==> config.mk <==
export PLATFORM = asap7
export DESIGN_NAME = led_blink_scheduler
export DESIGN_NICKNAME = d
export VERILOG_FILES = /design/src/rtl/led_blink_scheduler.sv
export SDC_FILE = /design/constraint.sdc
export NUM_CORES = 1
export LEC_CHECK = 0
export BUFFER_PORTS_ARGS = -buffer_cell BUFx4_ASAP7_75t_R
export CAP_MARGIN = 40
export CORE_AREA = 1 1 9 9.2
export CORNER = BC
export CTS_BUF_LIST = BUFx2_ASAP7_75t_R
export DETAILED_ROUTE_END_ITERATION = 8
export DIE_AREA = 0 0 10 10.2
export GPL_ROUTABILITY_DRIVEN = 0
export GPL_TIMING_DRIVEN = 0
export MAX_ROUTING_LAYER = M5
export PLACE_DENSITY = 0.81
export SETUP_SLACK_MARGIN = 5.0
export SLEW_MARGIN = 10
export SYNTH_ARGS = -nofsm -noshare
export SYNTH_HDL_FRONTEND = slang
export SYNTH_SLANG_ARGS = --single-unit
==> constraint.sdc <==
# times in ps, capacitances in fF
create_clock -name clock -period 290 [get_ports clock]
set_input_delay 43.5 -clock clock [delete_from_list [all_inputs] [get_ports clock]]
set_output_delay 43.5 -clock clock [all_outputs]
set_load 5 [all_outputs]
==> src/rtl/led_blink_scheduler.sv <==
`default_nettype none
// ============================================================================
// Module   : led_blink_scheduler
// Purpose  : Round-robin time-sharing of one LED among NUM_REQ blink-burst
//            requesters, with ON/OFF/GAP phases timed in prescaler ticks.
// Revision : 1.0 - initial release
// ============================================================================
module led_blink_scheduler #(
    parameter int NUM_REQ    = 4,
    parameter int COUNT_W    = 4,
    parameter int PRESCALE_W = 22,
    parameter int ON_TICKS   = 2,
    parameter int OFF_TICKS  = 2,
    parameter int GAP_TICKS  = 8
) (
    input  logic                       clock,
    input  logic                       reset_n,
    input  logic [NUM_REQ-1:0]         req,
    input  logic [NUM_REQ*COUNT_W-1:0] req_count,
    output logic [NUM_REQ-1:0]         grant,
    output logic [NUM_REQ-1:0]         done,
    output logic                       busy,
    output logic                       tick,
    output logic                       led
);

    localparam int IDX_W = $clog2(NUM_REQ);
    localparam int MAX_T = (ON_TICKS > OFF_TICKS)
                         ? ((ON_TICKS > GAP_TICKS) ? ON_TICKS : GAP_TICKS)
                         : ((OFF_TICKS > GAP_TICKS) ? OFF_TICKS : GAP_TICKS);
    localparam int PH_W  = (MAX_T <= 1) ? 1 : $clog2(MAX_T);

    localparam logic [PH_W-1:0]  ON_LAST   = PH_W'(ON_TICKS - 1);
    localparam logic [PH_W-1:0]  OFF_LAST  = PH_W'(OFF_TICKS - 1);
    localparam logic [PH_W-1:0]  GAP_LAST  = PH_W'(GAP_TICKS - 1);
    localparam logic [IDX_W-1:0] LAST_IDX  = IDX_W'(NUM_REQ - 1);
    localparam logic [IDX_W:0]   NREQ_W    = (IDX_W+1)'(NUM_REQ);

    localparam logic [2:0] S_IDLE = 3'd0;
    localparam logic [2:0] S_ON   = 3'd1;
    localparam logic [2:0] S_OFF  = 3'd2;
    localparam logic [2:0] S_GAP  = 3'd3;
    localparam logic [2:0] S_SKIP = 3'd4;
    localparam logic [2:0] S_DONE = 3'd5;

    logic [2:0]            state_q, state_d;
    logic [PRESCALE_W-1:0] prescaler_q, prescaler_d;
    logic [PH_W-1:0]       phase_q, phase_d;
    logic [COUNT_W-1:0]    remaining_q, remaining_d;
    logic [NUM_REQ-1:0]    grant_q, grant_d;
    logic [IDX_W-1:0]      idx_q, idx_d;
    logic [IDX_W-1:0]      ptr_q, ptr_d;

    logic                  w_found;
    logic [IDX_W-1:0]      w_sel;
    logic [IDX_W:0]        w_cand;
    logic [COUNT_W-1:0]    w_sel_count;
    logic [NUM_REQ-1:0]    w_sel_onehot;

    assign tick        = &prescaler_q;
    assign grant       = grant_q;
    assign prescaler_d = prescaler_q + PRESCALE_W'(1);

    // First requesting index at or above the pointer, wrapping modulo NUM_REQ.
    always_comb begin
        w_found = 1'b0;
        w_sel   = '0;
        w_cand  = '0;
        for (int k = 0; k < NUM_REQ; k++) begin
            w_cand = {1'b0, ptr_q} + (IDX_W+1)'(k);
            if (w_cand >= NREQ_W) begin
                w_cand = w_cand - NREQ_W;
            end
            if (!w_found && req[w_cand[IDX_W-1:0]]) begin
                w_found = 1'b1;
                w_sel   = w_cand[IDX_W-1:0];
            end
        end
    end

    assign w_sel_count  = req_count[w_sel*COUNT_W +: COUNT_W];
    assign w_sel_onehot = {{(NUM_REQ-1){1'b0}}, 1'b1} << w_sel;

    always_ff @(posedge clock or negedge reset_n) begin
        if (!reset_n) begin
            state_q <= S_IDLE;
        end else begin
            state_q <= state_d;
        end
    end

    always_ff @(posedge clock or negedge reset_n) begin
        if (!reset_n) begin
            prescaler_q <= '0;
            phase_q     <= '0;
            remaining_q <= '0;
            grant_q     <= '0;
            idx_q       <= '0;
            ptr_q       <= '0;
        end else begin
            prescaler_q <= prescaler_d;
            phase_q     <= phase_d;
            remaining_q <= remaining_d;
            grant_q     <= grant_d;
            idx_q       <= idx_d;
            ptr_q       <= ptr_d;
        end
    end

    always_comb begin
        state_d     = state_q;
        phase_d     = phase_q;
        remaining_d = remaining_q;
        grant_d     = grant_q;
        idx_d       = idx_q;
        ptr_d       = ptr_q;
        case (state_q)
            S_IDLE: begin
                // A tick coincident with the grant edge is deliberately ignored.
                grant_d = '0;
                phase_d = '0;
                if (w_found) begin
                    grant_d     = w_sel_onehot;
                    idx_d       = w_sel;
                    remaining_d = w_sel_count;
                    state_d     = (w_sel_count == '0) ? S_SKIP : S_ON;
                end
            end
            S_ON: begin
                if (tick) begin
                    if (phase_q == ON_LAST) begin
                        phase_d = '0;
                        state_d = S_OFF;
                    end else begin
                        phase_d = phase_q + PH_W'(1);
                    end
                end
            end
            S_OFF: begin
                if (tick) begin
                    if (phase_q == OFF_LAST) begin
                        phase_d = '0;
                        if (remaining_q != '0) begin
                            remaining_d = remaining_q - COUNT_W'(1);
                        end
                        state_d = (remaining_q <= COUNT_W'(1)) ? S_GAP : S_ON;
                    end else begin
                        phase_d = phase_q + PH_W'(1);
                    end
                end
            end
            S_GAP: begin
                if (tick) begin
                    if (phase_q == GAP_LAST) begin
                        phase_d = '0;
                        state_d = S_DONE;
                    end else begin
                        phase_d = phase_q + PH_W'(1);
                    end
                end
            end
            S_SKIP: begin
                state_d = S_DONE;
            end
            S_DONE: begin
                state_d = S_IDLE;
                grant_d = '0;
                ptr_d   = (idx_q == LAST_IDX) ? '0 : idx_q + IDX_W'(1);
            end
            default: begin
                state_d = S_IDLE;
                grant_d = '0;
                phase_d = '0;
            end
        endcase
    end

    always_comb begin
        led  = (state_q == S_ON);
        busy = (state_q != S_IDLE);
        done = (state_q == S_DONE) ? grant_q : '0;
    end

endmodule
`default_nettype wire

# After elaboration in Yosys (flattened, before gate mapping)
# Index checks and enable logic that the tools add are counted.
# op_classes
n_addsub	11
magnitude_cmp	9
n_eq_ne	17
shifts	2
n_mux	44
bitwise	1
reduce_logical	19
# op_table
cell	n
3-bit 2-to-1 mux	12
4-bit 2-to-1 mux	6
22-bit by 1-bit adder with 22-bit output (second input constant)	1
22-bit AND reduction	1
2-bit 2-to-1 mux	10
4-bit one-hot mux with 2 select lines	2
16-bit by 5-bit variable part select with 4-bit output	1
3-bit one-hot mux with 5 select lines	1
2-bit inequality test (second input constant)	7
2-bit by 3-bit less-than comparator with 1-bit output (second input constant)	4
3-bit equality test (second input constant)	3
3-bit greater-or-equal comparator (second input constant)	3
3-bit one-hot mux with 3 select lines	1
1-bit binary-select mux with 2-bit select	4
1-bit 2-to-1 mux	8
2-bit by 1-bit subtractor with 2-bit output (second input constant)	4
7-bit AND reduction	1
2-bit by 2-bit adder with 3-bit output (second input constant)	2
3-bit by 1-bit equality test with 1-bit output (second input constant)	2
3-bit by 2-bit equality test with 1-bit output (second input constant)	2
5-bit AND reduction	1
4-bit by 1-bit <= comparator with 1-bit output (second input constant)	1
4-bit zero test	1
2-bit by 1-bit inequality test with 1-bit output (second input constant)	2
18 further kinds	23
# word_totals
reg_bits	40
out_inout_bits	11
elab_cells	110

# Logic depth before layout (Yosys ltp)
# Gate-level depths: netlist of run 1.
# logic_depth
ltp_word	19
depth_mapped	9
depth_no_buf	7

# Worst setup path before layout of run 1
# OpenSTA, ideal clock, no wires.
# synth_timing
path_kind	flip-flop to flip-flop
from	register prescaler_q[0]
to	register state_q[0]
setup_ps	5.9
t_arrival_ps	255.0
path_slack_ps	29.0
path_stages_with_launch	8
period_less_slack_ps	261.0
cell_sequence	DFFASRHQNx1 -> OR4x2 -> OR3x2 -> OR3x2 -> OR2x2 -> AO221x2 -> OR3x1 -> OA211x2
# synth_via
elab_chain_len	3
# synth_rtl
item	line	source
start: declaration	47	logic [PRESCALE_W-1:0] prescaler_q, prescaler_d;
start signal: assignment	101	prescaler_q <= prescaler_d;
22-bit AND reduction *	60	assign tick = &prescaler_q;
2-bit inequality test (no source line)	--	
7-bit AND reduction (no source line) *	--	
end signal: assignment	88	state_q <= state_d;
end: declaration	46	logic [2:0] state_q, state_d;
# Mark *: on every way between the ends. The rest lies on a longest branch, timed or not.
# A chain may end at the register's enable or synchronous reset.

# Worst setup path after layout of run 1
# layout_timing
from	register prescaler_q[2]
to	output tick
# layout_via
elab_chain_len	1
# layout_rtl
item	line	source
22-bit AND reduction	60	
end: declaration	23	output logic tick,
# Every way passes these cells.

==> run metrics, run 1 <==
synth warn=1; Pleak=22.8 nW; CP max FO=5; CTS Sinks=40; Worst Setup Path Type=flip-flop to output pin; final net count=about 340; Synth cell types=27; CTS tree=built; final worst setup slack=12.7 ps; setup TNS after final layout=0 ps; setup violators final=0; vias in the first global route=2,234; Bufs on Longest Clock Path=2; dpl ws=15.6 ps; share of cells above drive strength 1=41.3%; CP Launch Type=flip-flop; WL per Instance=1.56 um; Clock Latency Late Sink=approximately 40 ps; Die Width=10 um; DR vias/cell=6.38; asr flop ratio synth=100%; Worst Tran Pin Value=between 80 and 90 ps; min cycle time layout=277 ps; DRT antenna net count=0; status=finished clean; register area share after synthesis=a little under half; Worst EP required=247 ps; Slew headroom=73.1%; max_cap viols=0; fmax=3610 MHz; Post-synth top flop=DFFASRHQNx1; Final Hold Fails=0; detailed placement HPWL=440 um; clock transition at the registers of the reported paths=27 ps; fillers=337; Pre-Repair DR Iteration Count=4; die area=102 sq um; PortBufs=32; Hold Crit Class=input port to async pin; CTS Buf Count=5; P per Cell Area=between 6000 and 7000 mW/mm^2; core area=about 64 sq um; GRT Resource Usage Total=9.64%; # DRC=0; std cell rows=30; Synth Register Bits=40; Synth area leaders=DFFASRHQNx1 45%, XOR2x2 6.7%, OA211x2 4.5%; area delta synth->final=24.5%; # H-tree levels=2; Detailed Route WL=between 500 and 600 um; starting density of the core=a little over half; 1st-iter DRT viols=84; Synth top area share=between 40% and 50%; die height=~10 um; n_diodes=0; CP Capture Type=output pin; Util after Layout=65.2%; RSZ-0062 raised after global routing=no; first-pass GRT wire length=973 um; most frequent cells in the layout=40 x DFFASRHQNx1, 40 x TIEHIx1, 32 x BUFx4, 23 x INVx1, 16 x AO21x1; pin count of the biggest net entering global routing=41; worst ir drop on vdd=around 2.5 mV; Worst Skew=3.94 ps; Synth area leader=DFFASRHQNx1; Post-Syn Area=roughly 34 sq um; Crit path arrival time=234 ps; Syn Area/Cell=0.150 sq um; clk root buf=BUFx2; grt total ovfl=0; Syn Inst Count=approximately 230; io pins=33; via count=around 2,400; Final period util=95.6%; Slew Viols, Final=0
-- report_power, final --
part	internal [mW]	switching [mW]	total, mW
logic	0.0226	0.0228	0.0455
registers	0.123	0.0000483	0.123
clock network	0.0277	0.0696	0.0973
total	0.173	0.0925	0.266
-- what timing repair did --
action,4_1_cts,5_1_grt
pin swaps,2,1
resized for setup,0,0
hold buffers,0,0
setup endpoints to repair,1,1
setup buffers,10,1
-- stage by stage --
step | instances | instance area, sq um | power, mW | hold slack [ps]
2_1_floorplan | 264 | 35.4 | 0.156 | 26.6
5_1_grt | 375 | 41.9 | 0.275 | 6.72
4_1_cts | 374 | 41.8 | 0.267 | 13.9
3_3_place_gp | 356 | 40.4 | 0.172 | 42.9
6_report | 375 | 41.9 | 0.266 | 7.05
3_5_place_dp | 356 | 40.4 | 0.172 | 44.2
-- synth_stat cells (2+ instances only) --
| master | n |
|---|---|
| OR4x2 | 2 |
| OR4x1 | 5 |
| AND3x1 | 5 |
| OA211x2 | 13 |
| DFFASRHQNx1 | 40 |
| NOR2x1 | 10 |
| AO32x1 | 6 |
| OA21x2 | 12 |
| AND2x2 | 11 |
| OR3x4 | 3 |
| BUFx2 | 7 |
| NAND2x1 | 10 |
| OR3x2 | 2 |
| AO22x1 | 4 |
| XOR2x2 | 14 |
| AO21x1 | 16 |
| OAI21x1 | 12 |
| OR3x1 | 12 |
| AO211x2 | 4 |
| INVx1 | 23 |
| OR2x2 | 8 |
-- flip-flops by register name (all words and copies together), names as in the netlist --
register     flops
grant            4
idx_q            2
phase_q          3
prescaler_q     22
ptr_q            2
remaining_q      4
state_q          3
-- path summary, 6_finish.rpt --
check | start | to | slack (ps) | cells after the start
hold reg to reg | prescaler_q[0]$_DFF_PN0_ | prescaler_q[0]$_DFF_PN0_ | 46 | 1
min in group clock | prescaler_q[0]$_DFF_PN0_ | prescaler_q[0]$_DFF_PN0_ | 46 | 1
setup reg to reg | prescaler_q[2]$_DFF_PN0_ | remaining_q[0]$_DFFE_PN0P_ | 33 | 8
hold / removal | reset_n | remaining_q[1]$_DFFE_PN0P_ | 7 | 1
max in group asynchronous | reset_n | ptr_q[1]$_DFFE_PN0P_ | 254 | 1
setup / recovery | prescaler_q[2]$_DFF_PN0_ | tick | 13 | 6
-- worst max-delay path, stage by stage (launching register included) --
cell	delay, ps
DFFASRHQNx1	47
OR4x2	35
OR3x2	30
OR3x2	27
OR2x2	20
INVx1	10
BUFx4	23
-- kinds of logic (layout without fill, tap and decap cells) --
group | Yosys count | in the layout | synth area share (%)
AOI/OAI and AO/OA | 70 | 70 | 24.4
and+or+nand+nor | 68 | 68 | 18.5
DFF | 40 | 40 | 45.0
buffers and inverters | 31 | 82 | 4.76
xor gates and xnor gates | 15 | 15 | 7.15
other | 1 | 40 | 0.130
-- metal layers --
layer	vias up	share of wire [%]	global-route usage, %	routed length, um
M3	136	52	15.7	307
M6	0	0	-	0
M5	0	4.1	2.61	24
M1	924	-	-	-
M7	-	0	-	0
M2	1300	36	15.6	210
M4	34	7.4	2.16	43
-- final cells by class --
type | count | area (sq um) | share of cell area, %
tie cells | 40 | 1.75 | 4.18
multi-input cells | 153 | 16.9 | 40.2
inverters | 23 | 1.01 | 2.40
repair buffers | 43 | 4.23 | 10.1
flip-flops and latches | 40 | 15.2 | 36.2
clock inverters | 3 | 0.190 | 0.452
well taps | 60 | 1.75 | 4.18
plain buffers | 8 | 0.598 | 1.43
clock buffers | 5 | 0.365 | 0.870
No activity file was read; power rests on OpenSTA's default activity.
==> run 2, diff against run 1 <==
==> constraint.sdc (replaced) <==
# times in ps, capacitances in fF
create_clock -name clock -period 300 [get_ports clock]
set_input_delay 45 -clock clock [delete_from_list [all_inputs] [get_ports clock]]
set_output_delay 45 -clock clock [all_outputs]
set_load 5 [all_outputs]
==> run metrics, run 2 (synthesis gave the netlist of run 1 again) <==
r2r setup slk=40 ps; DR vias/cell=6.41; CP Launch Type=flip-flop; clock transition at the registers of the reported paths=between 20 and 30 ps; hold_buf cts=0; Pre-Repair DR Iteration Count=4; Worst Reg-to-Reg Cells=8; most frequent cells in the layout=40 x DFFASRHQNx1, 40 x TIEHIx1, 32 x BUFx4, 23 x INVx1, 16 x AO21x1; delay of the slowest critical-path stage=47 ps; first-pass GRT wire length=971 um; PortBufs=32; Clock Latency Late Sink=40 ps; Placed Instances=between 300 and 400; CP max FO=5; WL per Instance=1.57 um; starting density of the core=52.4%; # H-tree levels=2; Worst Tran Pin Value=72.0 ps; 1st-iter DRT viols=58; CP Capture Type=output pin; Pleak=~23 nW; Seq. cell area=15.2 sq um; final net count=roughly 340; CTS Sinks=40; worst ir drop on vdd=2.42 mV; Non-Filler Instances=375; std cell rows=30; final worst setup slack=around 12 ps; die height=10.2 um; WL M4=47 um; wl on M2=206 um; fmax=3470 MHz; share of cells above drive strength 1=41.3%; Final Hold Fails=0; fillers=341; CP bufs+invs=2; Final period util=96.1%; wire length on M3=309 um; grt total ovfl=0; CTS tree=built; via count=2,402; Slew headroom=77.5%; CP dominant cell by count=OR3x2; Worst Setup Path Type=flip-flop to output pin; area delta synth->final=24.5%; PostCTS Resize Cnt=0; max reg flops=22; n_diodes=0; RSZ-0062 raised after global routing=no; CP top delay family=simple AND/OR/NAND/NOR gates; top sig layer=M5; pin count of the biggest net entering global routing=41; Slew Viols, Final=0; worst r2r dst=remaining_q[0]$_DFFE_PN0P_; Crit path arrival time=243 ps; DRT antenna net count=0; setup TNS after final layout=0 ps; Worst EP required=255 ps; total power=0.257 mW; detailed placement HPWL=440 um; largest register by flop count=prescaler_q; status=finished clean; Die Width=10 um; Levels on crit path=6; GRT Resource Usage Total=9.63%; die area=between 100 and 150 sq um; core area=~64 sq um; io pins=33; P per Cell Area=6130 mW/mm^2; Bufs on Longest Clock Path=2; vias in the first global route=2,238; Detailed Route WL=588 um; clk root buf=BUFx2; CP max-delay cell=DFFASRHQNx1; worst r2r src=prescaler_q[7]$_DFF_PN0_; worst-path cell chain=OR4x1, OR3x2, OR3x2, OR2x2, INVx1, BUFx4; dpl ws=25.6 ps; min cycle time layout=288 ps; # DRC=0; Util after Layout=65.2%; Worst Skew=3.84 ps; multi-input logic area=around 17 sq um; setup violators final=0; max_cap viols=0; Hold Crit Class=input port to async pin; CTS Buf Count=5
run 2: cell counts in the layout (fill, tap and decap cells not counted):
No cell type changed its count.
run 2: area by class of cell:
cell class	instances	area share, %
multi-input cells	153	40.2
flip-flops and latches	40	36.2
repair buffers	43	10.1
well taps	60	4.18
tie cells	40	4.18
inverters	23	2.40
plain buffers	8	1.43
clock buffers	5	0.870
clock inverters	3	0.452
run 2: how the worst max path moves through the flow:
stage,from,end
final,prescaler_q[7]$_DFF_PN0_,tick
after global routing,prescaler_q[7]$_DFF_PN0_,tick
after CTS,prescaler_q[7]$_DFF_PN0_,tick
after detailed placement,prescaler_q[0]$_DFF_PN0_,state_q[0]$_DFFE_PN0P_
after global placement,prescaler_q[0]$_DFF_PN0_,state_q[0]$_DFFE_PN0P_
after floorplan,prescaler_q[0]$_DFF_PN0_,state_q[0]$_DFFE_PN0P_
run 2: repair_timing:
action / 4_1_cts / 5_1_grt
setup buffers: 8 / 3
pin swaps: 1 / 1
hold endpoints to repair: 0 / 0
endpoints found under the setup margin: 1 / 1
run 2: through the flow:
step,instance area (sq um),hold slack [ps]
floorplan,35.4,28.1
global placement,40.4,42.9
detailed placement,40.4,44.2
CTS,41.6,15.4
global route,41.9,13.4
finish,41.9,14.5
run 2: worst register-to-register path: stages, from the launching register on:
cell and delay, ps:
DFFASRHQNx1 47, OR4x1 35, OR3x2 33, OR3x2 32
BUFx3 17, OR3x1 19, AO21x1 24, OR3x1 24
OA211x2 27
run 2: metal layers:
layer / vias to the layer above / track usage (%)
M5: 0 / 2.61
M2: 1302 / 15.5
M6: 0 / -
M3: 142 / 15.7
M1: 924 / -
M4: 34 / 2.16
M7: - / -
run 2: power breakdown:
part | internal [mW] | switching [mW] | leakage (nW)
clock | 0.0268 | 0.0669 | 0.332
sequential | 0.119 | 0.0000471 | 4.20
combinational | 0.0219 | 0.0221 | 18.2
total | 0.168 | 0.0890 | 22.8
==> run 3, diff against run 2 <==
--- a/config.mk
+++ b/config.mk
@@ -5,11 +5,12 @@
 export SDC_FILE = /design/constraint.sdc
 export NUM_CORES = 1
 export LEC_CHECK = 0
-export BUFFER_PORTS_ARGS = -buffer_cell BUFx4_ASAP7_75t_R
+export BUFFER_PORTS_ARGS = -buffer_cell BUFx2_ASAP7_75t_R
 export CAP_MARGIN = 40
 export CORE_AREA = 1 1 9 9.2
 export CORNER = BC
 export CTS_BUF_LIST = BUFx2_ASAP7_75t_R
+export CTS_CLUSTER_DIAMETER = 20
 export DETAILED_ROUTE_END_ITERATION = 8
 export DIE_AREA = 0 0 10 10.2
 export GPL_ROUTABILITY_DRIVEN = 0
==> run metrics, run 3 (synthesis gave the netlist of run 1 again) <==
io pins=33; P per Cell Area=roughly 6300 mW/mm^2; max_cap viols=0; DR vias/cell=6.44; Worst Reg-to-Reg Cells=7; n_diodes=0; Crit path arrival time=roughly 240 ps; setup violators final=0; DRT antenna net count=0; CP max-delay cell=DFFASRHQNx1; setup TNS after final layout=0 ps; CP Capture Type=output pin; std cell rows=30; worst-path cell chain=OR4x1, OR3x2, OR3x2, OR2x2, INVx1, BUFx2; CP top delay family=simple AND/OR/NAND/NOR gates; M2 Use GR=~16%; Clock Latency Late Sink=40 ps; worst r2r src=prescaler_q[7]$_DFF_PN0_; GRT Resource Usage Total=around 9.8%; min cycle time layout=286 ps; core area=64.3 sq um; Die Width=about 10 um; WL per Instance=around 1.6 um; pin count of the biggest net entering global routing=41; fillers=354; CP bufs+invs=2; CP Launch Type=flip-flop; CTS Sinks=40; worst r2r dst=state_q[0]$_DFFE_PN0P_; Util after Layout=approximately 64%; share of cells above drive strength 1=41.6%; CTS Buf Count=5; CP max FO=6; hold_buf cts=0; fmax=between 3000 and 4000 MHz; total power=0.258 mW; PortBufs=32; Pre-Repair DR Iteration Count=2; first-pass GRT wire length=between 900 and 1000 um; Bufs on Longest Clock Path=2; Worst EP required=255 ps; Slew headroom=59.5%; vias in the first global route=roughly 2,300; max reg flops=22; Hold Crit Class=input port to async pin; detailed placement HPWL=432 um; 1st-iter DRT viols=57; die height=10.2 um; die area=102 sq um; Worst Skew=about 3.7 ps; # H-tree levels=2; Slew Viols, Final=0; Final period util=95.3%; CP dominant cell by count=OR3x2; final net count=338; Final Hold Fails=0; multi-input logic area=16.9 sq um; CTS tree=built; # DRC=0; starting density of the core=a little over half; worst ir drop on vdd=~2.2 mV; gr busiest metal=M2; Seq. cell area=15.2 sq um; Worst Tran Pin Value=130 ps; RSZ-0062 raised after global routing=no; status=finished clean; M3 usage=15.2%; Worst Setup Path Type=flip-flop to output pin; most common cell after layout, fill and taps aside=BUFx2; r2r setup slk=46 ps; largest register by flop count=prescaler_q; Pleak=about 22 nW; area delta synth->final=22.3%; most frequent cells in the layout=45 x BUFx2, 40 x DFFASRHQNx1, 40 x TIEHIx1, 23 x INVx1, 16 x AO21x1; via count=~2,400; Detailed Route WL=a little under 600 um; clk root buf=BUFx2; GR Layer Usage M4=2.28%; grt total ovfl=0; delay of the slowest critical-path stage=47 ps; clock transition at the registers of the reported paths=29 ps
-- run 3: changes by cell type in the layout (fill, tap and decap cells not counted), sizes merged --
| cell | change |
|---|---|
| BUF | +3 |
| INV | -1 |
-- run 3: cell type report --
cell class	instances	area share, %
multi-input cells	153	40.9
clock inverters	2	0.354
flip-flops and latches	40	36.8
well taps	60	4.25
tie cells	40	4.25
repair buffers	45	8.43
plain buffers	8	1.45
clock buffers	6	1.06
inverters	23	2.44
-- run 3: power by group --
group,switching [mW],internal (mW),leakage (nW)
clock network,0.0684,0.0302,0.359
registers,0.0000463,0.119,4.20
logic,0.0220,0.0182,17.4
-- run 3: repair_timing --
action	in CTS	in global routing
pin swaps	1	2
endpoints found under the setup margin	1	1
setup buffers	8	5
resized for setup	0	0
-- run 3: routing by layer --
| metal | part of all wire [%] | wire length (um) |
|---|---|---|
| M2 | 38 | 224 |
| M3 | 51 | 305 |
| M4 | 5.9 | 35 |
| M5 | 4.7 | 28 |
| M6 | 0 | 0 |
| M7 | 0 | 0 |
-- run 3: worst max path at each step --
| stage | startpoint | end | cells past startpoint |
|---|---|---|---|
| 5_1_grt | prescaler_q[7]$_DFF_PN0_ | tick | 6 |
| 2_1_floorplan | prescaler_q[0]$_DFF_PN0_ | state_q[0]$_DFFE_PN0P_ | 7 |
| 3_5_place_dp | prescaler_q[0]$_DFF_PN0_ | state_q[0]$_DFFE_PN0P_ | 7 |
| 4_1_cts | prescaler_q[7]$_DFF_PN0_ | tick | 6 |
| 3_3_place_gp | prescaler_q[0]$_DFF_PN0_ | state_q[0]$_DFFE_PN0P_ | 7 |
| 6_report | prescaler_q[7]$_DFF_PN0_ | tick | 6 |
-- run 3: worst reg2reg max path, delay by kind of cell, from the launching register on --
kind               cells  stage delay (ps)
and+or+nand+nor        5              144
AOI/OAI and AO/OA      2               59
DFF                    1               47
-- run 3: stage by stage --
| stage | cell area, sq um | hold WS [ps] | setup slack, ps | std cells |
|---|---|---|---|---|
| after floorplan | 35.4 | 28.1 | 39.0 | 264 |
| after global placement | 39.5 | 43.0 | 26.7 | 356 |
| after detailed placement | 39.5 | 44.2 | 24.8 | 356 |
| after CTS | 40.7 | 25.6 | 7.12 | 372 |
| after global routing | 41.2 | 26.7 | 7.33 | 377 |
| final | 41.2 | 22.2 | 14.1 | 377 |
